File: src/rtl/mips_rf_pkg.sv
// mips_rf_pkg: widths, operand-fetch FSM states and register index names
// shared by the register file and its operand-fetch front end.
package mips_rf_pkg;
  localparam int DATA_W = 32;
  localparam int ADDR_W = 4;
  typedef enum logic [1:0] {IDLE, ISSUE, WAIT, VALID} of_state_t;
  localparam logic [ADDR_W-1:0] S0 = 4'd0, S1 = 4'd1, S2 = 4'd2, S3 = 4'd3;
  localparam logic [ADDR_W-1:0] S4 = 4'd4, S5 = 4'd5, S6 = 4'd6, S7 = 4'd7;
  localparam logic [ADDR_W-1:0] T0 = 4'd8, T1 = 4'd9, T2 = 4'd10, T3 = 4'd11;
  localparam logic [ADDR_W-1:0] T4 = 4'd12, T5 = 4'd13, T6 = 4'd14, T7 = 4'd15;
endpackage

File: src/rtl/operand_fetch_if.sv
// operand_fetch_if: decode-side bus of operand_fetch.
//   req_*  : operand request (valid/ready, rs/rt indices)
//   wb_*   : writeback strobe, register and value (always accepted)
//   op_*   : operand response (valid/ready, a/b values)
// master = decode/execute side, slave = operand_fetch.
interface operand_fetch_if;
  import mips_rf_pkg::*;
  logic req_valid;
  logic req_ready;
  logic [ADDR_W-1:0] req_rs;
  logic [ADDR_W-1:0] req_rt;
  logic wb_valid;
  logic [ADDR_W-1:0] wb_reg;
  logic [DATA_W-1:0] wb_data;
  logic op_valid;
  logic op_ready;
  logic [DATA_W-1:0] op_a;
  logic [DATA_W-1:0] op_b;
  modport master (
    output req_valid, req_rs, req_rt, wb_valid, wb_reg, wb_data, op_ready,
    input req_ready, op_valid, op_a, op_b
  );
  modport slave (
    input req_valid, req_rs, req_rt, wb_valid, wb_reg, wb_data, op_ready,
    output req_ready, op_valid, op_a, op_b
  );
endinterface

File: src/rtl/operand_fwd_mux.sv
// operand_fwd_mux: per-operand source select, newest value wins.
//   wb_hit/wb_data     : writeback landing this cycle on the operand's register
//   fwd/fwd_data       : writeback captured while the file read was in flight
//   rf_data            : registered read data from the file
//   data               : selected operand value
module operand_fwd_mux
  import mips_rf_pkg::*;
(
  input  logic              wb_hit,
  input  logic [DATA_W-1:0] wb_data,
  input  logic              fwd,
  input  logic [DATA_W-1:0] fwd_data,
  input  logic [DATA_W-1:0] rf_data,
  output logic [DATA_W-1:0] data
);
  assign data = wb_hit ? wb_data : fwd ? fwd_data : rf_data;
endmodule

File: src/rtl/operand_fetch.sv
// operand_fetch: drives the register file read ports for an (rs, rt) request,
// hides its one-cycle read latency, forwards in-flight writebacks and returns
// coherent operands over a valid/ready handshake.
//   clk, rst          : clock, asynchronous active-low reset
//   bus               : request / writeback / operand bus (slave side)
//   rf_dataIn, rf_dataInRegister, rf_enableSavingDataIn : file write port
//   rf_dataOutRegisterA/B : file read addresses
//   rf_registerA/B        : registered file read data
module operand_fetch
  import mips_rf_pkg::*;
(
  input  logic              clk,
  input  logic              rst,
  operand_fetch_if.slave    bus,
  output logic [DATA_W-1:0] rf_dataIn,
  output logic [ADDR_W-1:0] rf_dataInRegister,
  output logic              rf_enableSavingDataIn,
  output logic [ADDR_W-1:0] rf_dataOutRegisterA,
  output logic [ADDR_W-1:0] rf_dataOutRegisterB,
  input  logic [DATA_W-1:0] rf_registerA,
  input  logic [DATA_W-1:0] rf_registerB
);
  of_state_t state, state_nx;
  logic [ADDR_W-1:0] rs_q, rt_q;
  logic fwd_a, fwd_b, hit_a, hit_b;
  logic [DATA_W-1:0] fwd_data, op_a, op_b, mux_a, mux_b;
  assign rf_enableSavingDataIn = bus.wb_valid;
  assign rf_dataInRegister = bus.wb_reg;
  assign rf_dataIn = bus.wb_data;
  assign rf_dataOutRegisterA = rs_q;
  assign rf_dataOutRegisterB = rt_q;
  assign hit_a = bus.wb_valid && bus.wb_reg == rs_q;
  assign hit_b = bus.wb_valid && bus.wb_reg == rt_q;
  assign bus.req_ready = state == IDLE;
  assign bus.op_valid = state == VALID;
  assign bus.op_a = op_a;
  assign bus.op_b = op_b;
  always_comb begin
    state_nx = state;
    state_nx = state == IDLE  ? (bus.req_valid ? ISSUE : IDLE) :
               state == ISSUE ? WAIT :
               state == WAIT  ? VALID :
               (bus.op_ready ? IDLE : VALID);
  end
  always_ff @(posedge clk or negedge rst)
    if (!rst) state <= IDLE;
    else state <= state_nx;
  operand_fwd_mux mux_a_i (.wb_hit(hit_a), .wb_data(bus.wb_data), .fwd(fwd_a),
                           .fwd_data(fwd_data), .rf_data(rf_registerA), .data(mux_a));
  operand_fwd_mux mux_b_i (.wb_hit(hit_b), .wb_data(bus.wb_data), .fwd(fwd_b),
                           .fwd_data(fwd_data), .rf_data(rf_registerB), .data(mux_b));
  // The file samples rs_q/rt_q at the end of ISSUE and returns the pre-write
  // value, so a writeback landing in that same cycle is captured here. Both
  // flags share one capture register since both hits carry the same wb_data.
  always_ff @(posedge clk or negedge rst)
    if (!rst) begin
      rs_q <= '0;
      rt_q <= '0;
      fwd_a <= 1'b0;
      fwd_b <= 1'b0;
      fwd_data <= '0;
      op_a <= '0;
      op_b <= '0;
    end else begin
      if (state == IDLE && bus.req_valid) begin
        rs_q <= bus.req_rs;
        rt_q <= bus.req_rt;
      end
      if (state == ISSUE) begin
        fwd_a <= hit_a;
        fwd_b <= hit_b;
        fwd_data <= bus.wb_data;
      end
      if (state == WAIT) begin
        op_a <= mux_a;
        op_b <= mux_b;
      end
      if (state == VALID && hit_a) op_a <= bus.wb_data;
      if (state == VALID && hit_b) op_b <= bus.wb_data;
    end
endmodule

File: src/flat_wrapper.sv
// flat-port wrapper written by rule: the top's interface ports become plain ports
module operand_fetch_flat import mips_rf_pkg::*;
  (clk, rst, rf_dataIn, rf_dataInRegister, rf_enableSavingDataIn, rf_dataOutRegisterA, rf_dataOutRegisterB, rf_registerA, rf_registerB, bus_req_valid, bus_req_rs, bus_req_rt, bus_wb_valid, bus_wb_reg, bus_wb_data, bus_op_ready, bus_req_ready, bus_op_valid, bus_op_a, bus_op_b);
  operand_fetch_if bus_i ();
  input  logic clk;
  input  logic rst;
  output logic [DATA_W-1:0] rf_dataIn;
  output logic [ADDR_W-1:0] rf_dataInRegister;
  output logic rf_enableSavingDataIn;
  output logic [ADDR_W-1:0] rf_dataOutRegisterA;
  output logic [ADDR_W-1:0] rf_dataOutRegisterB;
  input  logic [DATA_W-1:0] rf_registerA;
  input  logic [DATA_W-1:0] rf_registerB;
  input wire logic [$bits(bus_i.req_valid)-1:0] bus_req_valid;
  input wire logic [$bits(bus_i.req_rs)-1:0] bus_req_rs;
  input wire logic [$bits(bus_i.req_rt)-1:0] bus_req_rt;
  input wire logic [$bits(bus_i.wb_valid)-1:0] bus_wb_valid;
  input wire logic [$bits(bus_i.wb_reg)-1:0] bus_wb_reg;
  input wire logic [$bits(bus_i.wb_data)-1:0] bus_wb_data;
  input wire logic [$bits(bus_i.op_ready)-1:0] bus_op_ready;
  output wire logic [$bits(bus_i.req_ready)-1:0] bus_req_ready;
  output wire logic [$bits(bus_i.op_valid)-1:0] bus_op_valid;
  output wire logic [$bits(bus_i.op_a)-1:0] bus_op_a;
  output wire logic [$bits(bus_i.op_b)-1:0] bus_op_b;
  assign bus_i.req_valid = bus_req_valid;
  assign bus_i.req_rs = bus_req_rs;
  assign bus_i.req_rt = bus_req_rt;
  assign bus_i.wb_valid = bus_wb_valid;
  assign bus_i.wb_reg = bus_wb_reg;
  assign bus_i.wb_data = bus_wb_data;
  assign bus_i.op_ready = bus_op_ready;
  assign bus_req_ready = bus_i.req_ready;
  assign bus_op_valid = bus_i.op_valid;
  assign bus_op_a = bus_i.op_a;
  assign bus_op_b = bus_i.op_b;
  operand_fetch u_core (.clk(clk), .rst(rst), .bus(bus_i), .rf_dataIn(rf_dataIn), .rf_dataInRegister(rf_dataInRegister), .rf_enableSavingDataIn(rf_enableSavingDataIn), .rf_dataOutRegisterA(rf_dataOutRegisterA), .rf_dataOutRegisterB(rf_dataOutRegisterB), .rf_registerA(rf_registerA), .rf_registerB(rf_registerB));
endmodule
File: config.mk
export PLATFORM = asap7
export DESIGN_NAME = operand_fetch_flat
export DESIGN_NICKNAME = d
export VERILOG_FILES = /design/src/rtl/mips_rf_pkg.sv /design/src/rtl/operand_fetch_if.sv /design/src/rtl/operand_fwd_mux.sv /design/src/rtl/operand_fetch.sv /design/src/flat_wrapper.sv
export SDC_FILE = /design/constraint.sdc
export NUM_CORES = 1
export LEC_CHECK = 0
export BUFFER_PORTS_ARGS = -buffer_cell BUFx2_ASAP7_75t_R
export CORE_MARGIN = 1
export CORE_UTILIZATION = 40
export CORNER = WC
export CTS_BUF_LIST = BUFx2_ASAP7_75t_R BUFx4_ASAP7_75t_R BUFx8_ASAP7_75t_R
export DETAILED_ROUTE_END_ITERATION = 8
export SLEW_MARGIN = 20
export SYNTH_ARGS = -nofsm -noshare
export SYNTH_HDL_FRONTEND = slang
export SYNTH_SLANG_ARGS = --single-unit
File: constraint.sdc
# times in ps, capacitances in fF
create_clock -name clk -period 570 [get_ports clk]
set_clock_uncertainty 5 [all_clocks]
set_input_delay 114 -clock clk [delete_from_list [all_inputs] [get_ports clk]]
set_output_delay 114 -clock clk [all_outputs]
set_load 1 [all_outputs]
; ---- Yosys cells after proc, flatten, opt, wreduce, memory -nomap -nowiden
; Index checks and enable logic that the tools add are counted.
[totals]
word_cells = 34
reg_bits = 108
out_inout_bits = 111
inputBits = 113
[classes]
eq_ne = 5
reduce_logical = 8
muxes = 13
[ops]
columns = operator, n
row1 = $mux 32, 8
row2 = $eq 4x4->1, 2
row3 = $mux 2, 4
row4 = $logic_and 1x1->1, 5
row5 = $eq 2x2->1 const B, 2
row6 = $reduce_bool 2->1, 2
row7 = $eq 2x1->1 const B, 1
row8 = $logic_not 2->1, 1
row9 = $mux 1, 1

; ---- Logic depth before layout (Yosys ltp)
; Gate-level depths: netlist of run 1.
[depth]
word_depth = 5
depth_mapped = 7
depth_no_buf = 4

; ---- Hierarchy
; Synthesis of run 1 repeated with hierarchy kept, for this count alone.
[hier_totals]
hier_cells = 795
hier_area_um2 = 102.279
[by_module_without_submodules]
columns = mod, cells_per_inst, seq_area_each_um2, instances, area_each_um2
row1 = operand_fetch, 511, 40.941, 1, 76.180
row2 = operand_fwd_mux, 142, 0.000, 2, 13.049

; ---- Worst setup path after synthesis of run 1
; No wires, ideal clock.
[synth_path]
path_type = reg2reg
startpoint = register u_core.rt_q[1] (netlist: u_core.rf_dataOutRegisterB[1])
endpoint = register u_core.op_b[4] (netlist: u_core.bus.op_b[4])
n_path_buf = 2
period_less_slack_ps = 409.3
path_stages_with_launch = 7
slack_ps = 160.7
setup_time_ps = 38.8
required_time_ps = 526.2
arrival_ps = 365.5
path_cell_list = DFFASRHQNx1 XNOR2x1 OR5x1 BUFx6f BUFx6f AO32x1 AOI211x1
[synth_via]
elab_chain_cells = 5
word_cells_on_any_way = 7
classes_between = eq/ne (1) / mux (3) / reduce/logical (3)
[synth_lines]
columns = item, line_no
row1 = "start, declared", operand_fetch.sv:24  ; logic [ADDR_W-1:0] rs_q, rt_q;
row2 = "start signal, assigned", operand_fetch.sv:67  ; rt_q <= bus.req_rt;
row3 = $eq 4x4->1 *, operand_fetch.sv:33  ; assign hit_b = bus.wb_valid && bus.wb_reg == rt_q;
row4 = $logic_and 1x1->1 *, operand_fetch.sv:33
row5 = $mux 32, operand_fwd_mux.sv:16  ; assign data = wb_hit ? wb_data : fwd ? fwd_data : rf_data;
row6 = $mux 32, operand_fetch.sv:74  ; if (state == WAIT) begin
row7 = $mux 32, operand_fetch.sv:79  ; if (state == VALID && hit_b) op_b <= bus.wb_data;
row8 = "end signal, assigned", operand_fetch.sv:76  ; op_b <= mux_b;
row9 = "end signal, assigned", operand_fetch.sv:79
row10 = "end, declared", operand_fetch.sv:26  ; logic [DATA_W-1:0] fwd_data, op_a, op_b, mux_a, mux_b;
; Mark *: on every way between the ends. The rest lies on a longest branch, timed or not. The select of a mux whose other input is x is not followed.
; A chain may end at the register's enable or synchronous reset.

; ---- Worst setup path in the final report of run 1
[layout_path]
startpoint = register u_core.state[1]
endpoint = output bus_req_ready
[layout_via]
elab_chain_cells = 1
[layout_lines]
columns = item, line_no
row1 = "start, declared", operand_fetch.sv:23  ; of_state_t state, state_nx;
row2 = "start signal, assigned", operand_fetch.sv:47  ; else state <= state_nx;
row3 = $logic_not 2->1, operand_fetch.sv:34  ; assign bus.req_ready = state == IDLE;
row4 = "end, declared", flat_wrapper.sv:21  ; output wire logic [$bits(bus_i.req_ready)-1:0] bus_req_ready;
; Every way passes these cells.

==> results.tsv, run 1 <==
stage	metric	value	unit
floorplan	Die H	17.8	um
yosys	Synth cell types	23	
clock_network	root buffer cell	BUFx4	
power_and_ir_drop	pwr dens	8920	nW/um^2
yosys	Ys Warns	1	
timing	RSZ-0062 raised after global routing	no	
timing	headroom to the max-slew limit	0.268	
layout	leading cell types in the layout, fill and taps excluded	231 x BUFx2, 108 x DFFASRHQNx1, 108 x TIEHIx1, 105 x NOR2x1, 74 x INVx1	
setup_path	WS Path Type	reg2out	
power_and_ir_drop	Seq pwr share	0.350	
power_and_ir_drop	Net Switching	0.000432	W
clock_network	Setup Buffers After CTS	0	
setup_path	Worst EP required	451	ps
power_and_ir_drop	switching part of the total power	0.400	
layout	layout net count	1124	
drt	Initial DRC Count	134	
layout	Area Growth Syn to Fin	21.1	%
status	status	complete, no violations	
clock_network	post-CTS sizing	0	
timing	minimum clock period	507	ps
grt	Overflow after GRT	0	
drt	drt via density	6.99	
clock_network	CTS tree	built	
yosys	Post-Synthesis Cells	748	
floorplan	die span in x	17.8	um
yosys	async set or reset register ratio after synthesis	1.00	
drt	Routed WL	2.54	mm
floorplan	core area	246	um^2
setup_path	Setup crit start kind	flop	
layout	most common cell after layout, fill and taps aside	BUFx2	
power_and_ir_drop	Pint	0.000646	W
setup_path	CP max FO	35	
timing	Hold Fails Final Rpt	0	
setup_path	Crit path largest cell delay	113	ps
drt	drt pass-1 iters	4	
floorplan	# rows	58	
grt	gr usage total	0.0951	
hold_path	worst min path class	in2async	
layout	share of cells above drive strength 1	0.332	
grt	largest net degree at the start of global routing	66	
drt	WL/cell	2.24	um
clock_network	Worst-Skew Late Latency	102	ps
power_and_ir_drop	Clk network pwr share	0.089	
clock_network	clock sinks	108	
drt	# DRC	0	
power_and_ir_drop	leakage power	1060	nW
layout	fillcell total	1440	
setup_path	Critical Path End Type	output pin	
setup_path	cell breakdown of the critical path	BUFx5 -> AND2x2 -> BUFx2	
yosys	sequential element share of the synthesized area	0.410	
timing	final max-slew violation count	0	
timing	setup tns final	0	ps
yosys	post-synthesis cell area	99.8	um^2
power_and_ir_drop	Logic pwr share	0.562	
placement	Port Buffers	223	
power_and_ir_drop	Total Power	0.00108	W
clock_network	hold bufs inserted after CTS	0	
placement	Final HPWL DP	1.76	mm
timing	f_max	1970	MHz
floorplan	IO Pins	224	
placement	Inst Count DP	1114	
yosys	Avg Cell Area, Syn	0.133	um^2
timing	final period utilization	0.889	
yosys	prevailing post-synth register cell	DFFASRHQNx1	
placement	GPL Wtd Cong	0.536	
drt	vias post-DR	7909	
floorplan	area of the die	317	um^2
drt	remaining antenna violation count	0	
timing	Finish-stage setup viols	0	
layout	Cell Count, Final, Fillers Out	1132	
setup_path	slowest stage cell, crit path	DFFASRHQNx1	
setup_path	Arr. time, crit path	388	ps
power_and_ir_drop	peak supply drop	3260	uV
grt	number of global-route vias before repair	7265	
floorplan	Starting Density	0.405	
grt	first-pass GRT wire length	3.87	mm
timing	Least-Margin Pin Slew	234	ps
yosys	Yosys reg bits	108	
clock_network	Clock transition at path regs	49	ps
flow_run	Max Cap Viol	0	
clock_network	TritonCTS Buffers	9	
clock_network	CTS H-tree depth	3	
clock_network	Max Root-Sink Buffers	2	
layout	antenna cells	0	
[Yosys cell counts, types with 3 or more instances]
| master | instances | share of area |
|---|---|---|
| OA21x2 | 34 | 0.035 |
| AO21x1 | 73 | 0.064 |
| NAND2x1 | 34 | 0.030 |
| AO221x1 | 32 | 0.047 |
| BUFx2 | 90 | 0.066 |
| AND3x1 | 66 | 0.058 |
| INVx1 | 76 | 0.033 |
| XNOR2x1 | 8 | 0.014 |
| NOR2x1 | 105 | 0.092 |
| AND2x2 | 35 | 0.031 |
| XOR2x2 | 4 | 0.0064 |
| DFFASRHQNx1 | 108 | 0.41 |
| BUFx3 | 7 | 0.0061 |
| BUFx6f | 3 | 0.0044 |
| AOI211x1 | 32 | 0.056 |
| AO32x1 | 32 | 0.037 |
[sequential cells by signal (all words and copies together), names as in the netlist]
register / flops
u_core.bus.op_a: 32
u_core.bus.op_b: 32
u_core.fwd_data: 32
u_core.rf_dataOutRegisterA: 4
u_core.rf_dataOutRegisterB: 4
u_core.state: 2
u_core.fwd_a: 1
u_core.fwd_b: 1
[path summary, 6_finish.rpt]
kind                                            endpoint  slack (ps)                     startpoint  cells past startpoint
min in group clk           u_core.rf_dataOutRegisterA[0]          31                  bus_req_rs[0]                      2
setup reg to reg                     u_core.bus.op_b[18]          98  u_core.rf_dataOutRegisterB[1]                      5
setup / recovery                           bus_req_ready          63                u_core.state[1]                      3
max in group asynchronous            u_core.bus.op_a[16]         389                            rst                      2
hold reg to reg                      u_core.bus.op_a[30]         102            u_core.bus.op_a[30]                      2
hold / removal                       u_core.bus.op_a[14]          13                            rst                      1
[layer usage]
metal | track usage | part of all wire | up-vias | routed length, um
M2 | 0.227 | 0.39 | 4368 | 1000
M3 | 0.181 | 0.46 | 499 | 1160
M4 | 0.0327 | 0.10 | 120 | 255
M1 | - | - | 2920 | -
M6 | 0 | 0 | 0 | 0
M7 | 0 | 0 | - | 0
M5 | 0.0285 | 0.045 | 2 | 113
[power by group through the flow]
stage               combinational, W  clock (W)  sequential [W]
CTS                         0.000607  0.0000972        0.000377
global route                0.000642   0.000102        0.000384
finish                      0.000606  0.0000955        0.000377
global placement            0.000601          0        0.000383
detailed placement          0.000605          0        0.000383
floorplan                   0.000484          0        0.000370
[worst max-delay path, delay by kind of cell, from the launching register on]
family | cells | cell delay, ps
buf+inv | 2 | 105
simple gates | 1 | 58
flops | 1 | 113
[stage by stage]
| step | setup WS (ps) | instance area (um^2) | hold slack, ps | util |
|---|---|---|---|---|
| CTS | 65.1 | 120 | 14.3 | 0.489 |
| floorplan | 161 | 104 | 80.8 | - |
| finish | 63.3 | 121 | 12.8 | 0.491 |
| detailed placement | 82.4 | 118 | 103 | 0.481 |
| global placement | 85.9 | 118 | 103 | 0.481 |
| global route | 48.2 | 121 | 8.37 | 0.491 |
[kinds of logic after synthesis]
kind of cell              after synthesis  synth area share
AOI/OAI and AO/OA                     206             0.243
xor gates and xnor gates               12            0.0205
buffers and inverters                 176             0.110
DFF                                   108             0.410
other                                   1          0.000438
and+or+nand+nor                       245             0.216
[area by class of cell]
type	count	area (um^2)	area share
multi-input cells	463	47.9	0.396
flip-flops and latches	108	40.9	0.339
clock inverters	6	0.773	0.00639
clock buffers	10	1.09	0.00905
well taps	116	3.38	0.0280
inverters	76	3.35	0.0277
repair buffers	245	18.7	0.155
tie cells	108	4.72	0.0391
Note: power is estimated with default switching activity, not from simulation.
==> run 2: changes to the inputs <==
- ABC_CLOCK_PERIOD_IN_PS: unset -> 500
- clock period: 570 -> 500 ps (I/O delays scaled with it)
==> results.tsv, run 2 (same netlist as run 1, synthesis figures left out) <==
stage	metric	value	unit
power_and_ir_drop	switching part of the total power	0.402	
placement	Inst Count DP	1118	
layout	leading cell types in the layout, fill and taps excluded	236 x BUFx2, 108 x DFFASRHQNx1, 108 x TIEHIx1, 105 x NOR2x1, 74 x INVx1	
placement	Final HPWL DP	1.77	mm
drt	# DRC	0	
timing	setup tns final	0	ps
hold_path	worst min path class	in2async	
clock_network	CTS H-tree depth	3	
placement	Port Buffers	223	
timing	Least-Margin Pin Slew	223	ps
clock_network	CTS tree	built	
timing	Finish-stage setup viols	0	
drt	vias post-DR	7895	
setup_path	WS Path Type	reg2out	
layout	Cell Count, Final, Fillers Out	1134	
drt	DRT M2 WL	995	um
layout	layout net count	1127	
setup_path	slowest stage cell, crit path	DFFASRHQNx1	
clock_network	Worst-Skew Late Latency	101	ps
timing	final period utilization	0.945	
timing	minimum clock period	473	ps
timing	f_max	2120	MHz
layout	most common cell after layout, fill and taps aside	BUFx2	
drt	M4 WL	238	um
power_and_ir_drop	peak supply drop	2800	uV
clock_network	root buffer cell	BUFx4	
power_and_ir_drop	Pint	0.000731	W
setup_path	Setup crit start kind	flop	
clock_network	TritonCTS Buffers	9	
layout	antenna cells	0	
setup_path	CP max FO	16	
timing	RSZ-0062 raised after global routing	no	
floorplan	# rows	58	
clock_network	clock sinks	108	
drt	Initial DRC Count	230	
grt	first-pass GRT wire length	3.83	mm
power_and_ir_drop	Net Switching	0.000491	W
clock_network	Max Root-Sink Buffers	2	
drt	Routed WL	2.54	mm
grt	gr usage total	0.0947	
setup_path	Worst EP required	395	ps
grt	number of global-route vias before repair	7246	
clock_network	Clock transition at path regs	50	ps
grt	largest net degree at the start of global routing	66	
layout	final instance area	120	um^2
power_and_ir_drop	pwr dens	10200	nW/um^2
setup_path	cell breakdown of the critical path	BUFx2 -> AND2x2 -> BUFx2	
timing	headroom to the max-slew limit	0.302	
setup_path	most used cell, CP	BUFx2	
floorplan	IO Pins	224	
floorplan	Die H	17.8	um
power_and_ir_drop	Seq pwr share	0.351	
status	status	complete, no violations	
floorplan	Starting Density	0.405	
setup_path	Crit path largest cell delay	106	ps
layout	share of cells above drive strength 1	0.333	
layout	Area Growth Syn to Fin	20.6	%
grt	Overflow after GRT	0	
power_and_ir_drop	leakage power	1040	nW
floorplan	core area	246	um^2
floorplan	die span in x	17.8	um
setup_path	Arr. time, crit path	368	ps
floorplan	area of the die	317	um^2
placement	GPL Wtd Cong	0.540	
timing	final max-slew violation count	0	
placement	placed inst area	119	um^2
clock_network	hold bufs inserted after CTS	0	
power_and_ir_drop	Logic pwr share	0.565	
drt	drt pass-1 iters	4	
flow_run	Max Cap Viol	0	
setup_path	Critical Path End Type	output pin	
drt	WL/cell	2.24	um
layout	Largest regs	u_core.bus.op_a (32), u_core.bus.op_b (32), u_core.fwd_data (32)	
timing	Hold Fails Final Rpt	0	
power_and_ir_drop	Clk network pwr share	0.084	
drt	remaining antenna violation count	0	
drt	drt via density	6.96	
drt	WL M3	1.19	mm
layout	final core utilization	0.489	
run 2: area by class of cell:
class / count / area (um^2)
multi-input combinational: 463 / 47.9
timing repair buffer: 248 / 18.6
tap: 116 / 3.38
tie: 108 / 4.72
sequential: 108 / 40.9
inverter: 76 / 3.35
clock buffer: 10 / 0.991
fill: 1424 / 126
clock inverter: 5 / 0.467
run 2: routing by layer:
layer,share of wire,up-vias,track usage
M4,0.094,126,0.0319
M5,0.043,0,0.0284
M7,0,-,0
M6,0,0,0
M2,0.39,4326,0.221
M1,-,2922,-
M3,0.47,521,0.185
run 2: repair_timing:
item	4_1_cts	5_1_grt
resized for setup	0	0
setup buffers	1	0
endpoints found under the setup margin	2	0
run 2: critical path: cells and delay by family (launching register included):
kind / cells / cell delay (ps)
DFF: 1 / 106
buffers and inverters: 2 / 106
and+or+nand+nor: 1 / 55
run 2: worst paths after layout:
check	from	to	depth (start not counted)	slack, ps
max in group asynchronous	rst	u_core.bus.op_b[19]	2	342
setup reg to reg	u_core.rf_dataOutRegisterB[1]	u_core.bus.op_b[12]	5	49
hold / removal	rst	u_core.bus.op_a[9]	1	9
min in group clk	bus_req_rs[0]	u_core.rf_dataOutRegisterA[0]	2	15
setup / recovery	u_core.state[1]	bus_req_ready	3	27
hold reg to reg	u_core.bus.op_a[17]	u_core.bus.op_a[17]	2	105
run 2: per-stage QoR:
step / power [W] / worst slack, ps / hold slack [ps]
2_1_floorplan: 0.000974 / 90.7 / 66.8
3_3_place_gp: 0.00112 / 45.8 / 105
3_5_place_dp: 0.00113 / 42.5 / 106
4_1_cts: 0.00123 / 26.0 / 9.78
5_1_grt: 0.00128 / 9.64 / 1.22
6_report: 0.00122 / 27.5 / 9.30
run 2: power by group through the flow:
stage               sequential, W  clock [W]  combinational (W)
global placement         0.000437          0           0.000688
CTS                      0.000430   0.000103           0.000696
detailed placement       0.000438          0           0.000692
floorplan                0.000422          0           0.000552
global route             0.000437   0.000110           0.000731
finish                   0.000430   0.000102           0.000691
==> run 3: changes to the inputs <==
- REMOVE_ABC_BUFFERS: unset -> 1
==> results.tsv, run 3 (same netlist as run 1, synthesis figures left out) <==
stage	metric	value	unit
status	status	complete, no violations	
setup_path	WS Path Type	reg2out	
hold_path	worst min path class	in2async	
grt	largest net degree at the start of global routing	66	
floorplan	# rows	58	
drt	drt pass-1 iters	4	
clock_network	hold bufs inserted after CTS	0	
placement	Port Buffers	223	
clock_network	root buffer cell	BUFx4	
clock_network	Worst-Skew Late Latency	101	ps
power_and_ir_drop	peak supply drop	3020	uV
timing	f_max	2170	MHz
layout	final instance area	120	um^2
layout	Largest regs	u_core.bus.op_a (32), u_core.bus.op_b (32), u_core.fwd_data (32)	
drt	DRT M2 WL	976	um
placement	GPL Wtd Cong	0.528	
drt	remaining antenna violation count	0	
power_and_ir_drop	Total Power	0.00122	W
clock_network	clock sinks	108	
layout	layout net count	1124	
setup_path	Worst EP required	395	ps
grt	number of global-route vias before repair	7390	
clock_network	CTS H-tree depth	3	
timing	RSZ-0062 raised after global routing	no	
setup_path	Arr. time, crit path	356	ps
timing	setup tns final	0	ps
grt	first-pass GRT wire length	3.79	mm
power_and_ir_drop	pwr dens	10100	nW/um^2
floorplan	Die H	17.8	um
setup_path	CP max FO	28	
placement	Inst Count DP	1115	
drt	vias post-DR	7862	
layout	share of cells above drive strength 1	0.331	
layout	Cell Count, Final, Fillers Out	1131	
clock_network	CTS tree	built	
drt	WL/cell	2.19	um
setup_path	reg2reg end	u_core.bus.op_b[4]	
timing	Finish-stage setup viols	0	
layout	most common cell after layout, fill and taps aside	BUFx2	
setup_path	Worst R2R Setup Slack	48	ps
timing	headroom to the max-slew limit	0.345	
layout	leading cell types in the layout, fill and taps excluded	234 x BUFx2, 108 x DFFASRHQNx1, 108 x TIEHIx1, 105 x NOR2x1, 74 x INVx1	
clock_network	Max Root-Sink Buffers	2	
setup_path	Setup crit start kind	flop	
floorplan	core area	246	um^2
timing	minimum clock period	461	ps
timing	final period utilization	0.923	
drt	top layer in use	M5	
layout	antenna cells	0	
setup_path	Worst Reg-to-Reg Cells	5	
drt	M4 WL	271	um
floorplan	Starting Density	0.405	
power_and_ir_drop	leakage power	1040	nW
layout	Area Growth Syn to Fin	20.4	%
drt	Routed WL	2.48	mm
setup_path	crit path from	u_core.state[1]	
drt	Initial DRC Count	159	
clock_network	Clock transition at path regs	49	ps
flow_run	Max Cap Viol	0	
drt	# DRC	0	
setup_path	Critical Path End Type	output pin	
timing	Hold Fails Final Rpt	0	
drt	WL M3	1.13	mm
clock_network	TritonCTS Buffers	9	
floorplan	IO Pins	224	
grt	Overflow after GRT	0	
timing	final max-slew violation count	0	
setup_path	worst setup path endpoint	bus_req_ready	
floorplan	area of the die	317	um^2
timing	Least-Margin Pin Slew	209	ps
placement	placed inst area	119	um^2
placement	Final HPWL DP	1.71	mm
drt	drt via density	6.95	
grt	gr usage total	0.0932	
floorplan	die span in x	17.8	um
setup_path	Crit Reg-Reg Startpoint	u_core.rf_dataOutRegisterB[1]	
run 3: how the worst min path moves through the flow:
| stage | startpoint | to | cells past startpoint |
|---|---|---|---|
| global route | rst | u_core.bus.op_a[5] | 1 |
| finish | rst | u_core.bus.op_a[5] | 1 |
| global placement | u_core.bus.op_a[30] | u_core.bus.op_a[30] | 2 |
| detailed placement | u_core.bus.op_a[30] | u_core.bus.op_a[30] | 2 |
| CTS | rst | u_core.bus.op_a[16] | 1 |
| floorplan | rst | u_core.bus.op_a[0] | 0 |
run 3: layout make-up:
type | count | area, um^2
clock inverter | 4 | 0.306
fill | 1397 | 126
multi-input combinational | 463 | 47.9
tie | 108 | 4.72
sequential | 108 | 40.9
timing repair buffer | 245 | 18.4
inverter | 76 | 3.35
clock buffer | 11 | 1.17
tap | 116 | 3.38
run 3: metal layers:
metal,up-vias,global-route usage
M1,2922,-
M2,4239,0.225
M3,570,0.176
M4,131,0.0291
M5,0,0.0302
M6,0,0
M7,-,0
run 3: power by group:
part | total (W) | switching, W | internal (W)
registers | 0.000428 | 0.0000783 | 0.000350
logic | 0.000687 | 0.000340 | 0.000347
clock network | 0.000101 | 0.0000662 | 0.0000352
total | 0.00122 | 0.000484 | 0.000732
run 3: worst max-delay path, stage by stage, from the launching register on:
cell and delay [ps]:
DFFASRHQNx1 105, BUFx4f 65, AND2x2 54, BUFx2 32
run 3: timing repair:
item	4_1_cts	5_1_grt
resized for setup	2	0
setup buffers	0	1
setup endpoints to repair	1	1
run 3: through the flow:
step,worst slack (ps),utilization,hold slack (ps)
2_1_floorplan,-494,-,66.8
3_3_place_gp,45.4,0.482,103
3_5_place_dp,42.3,0.482,103
4_1_cts,4.43,0.488,13.3
5_1_grt,21.7,0.488,8.91
6_report,38.5,0.488,9.31
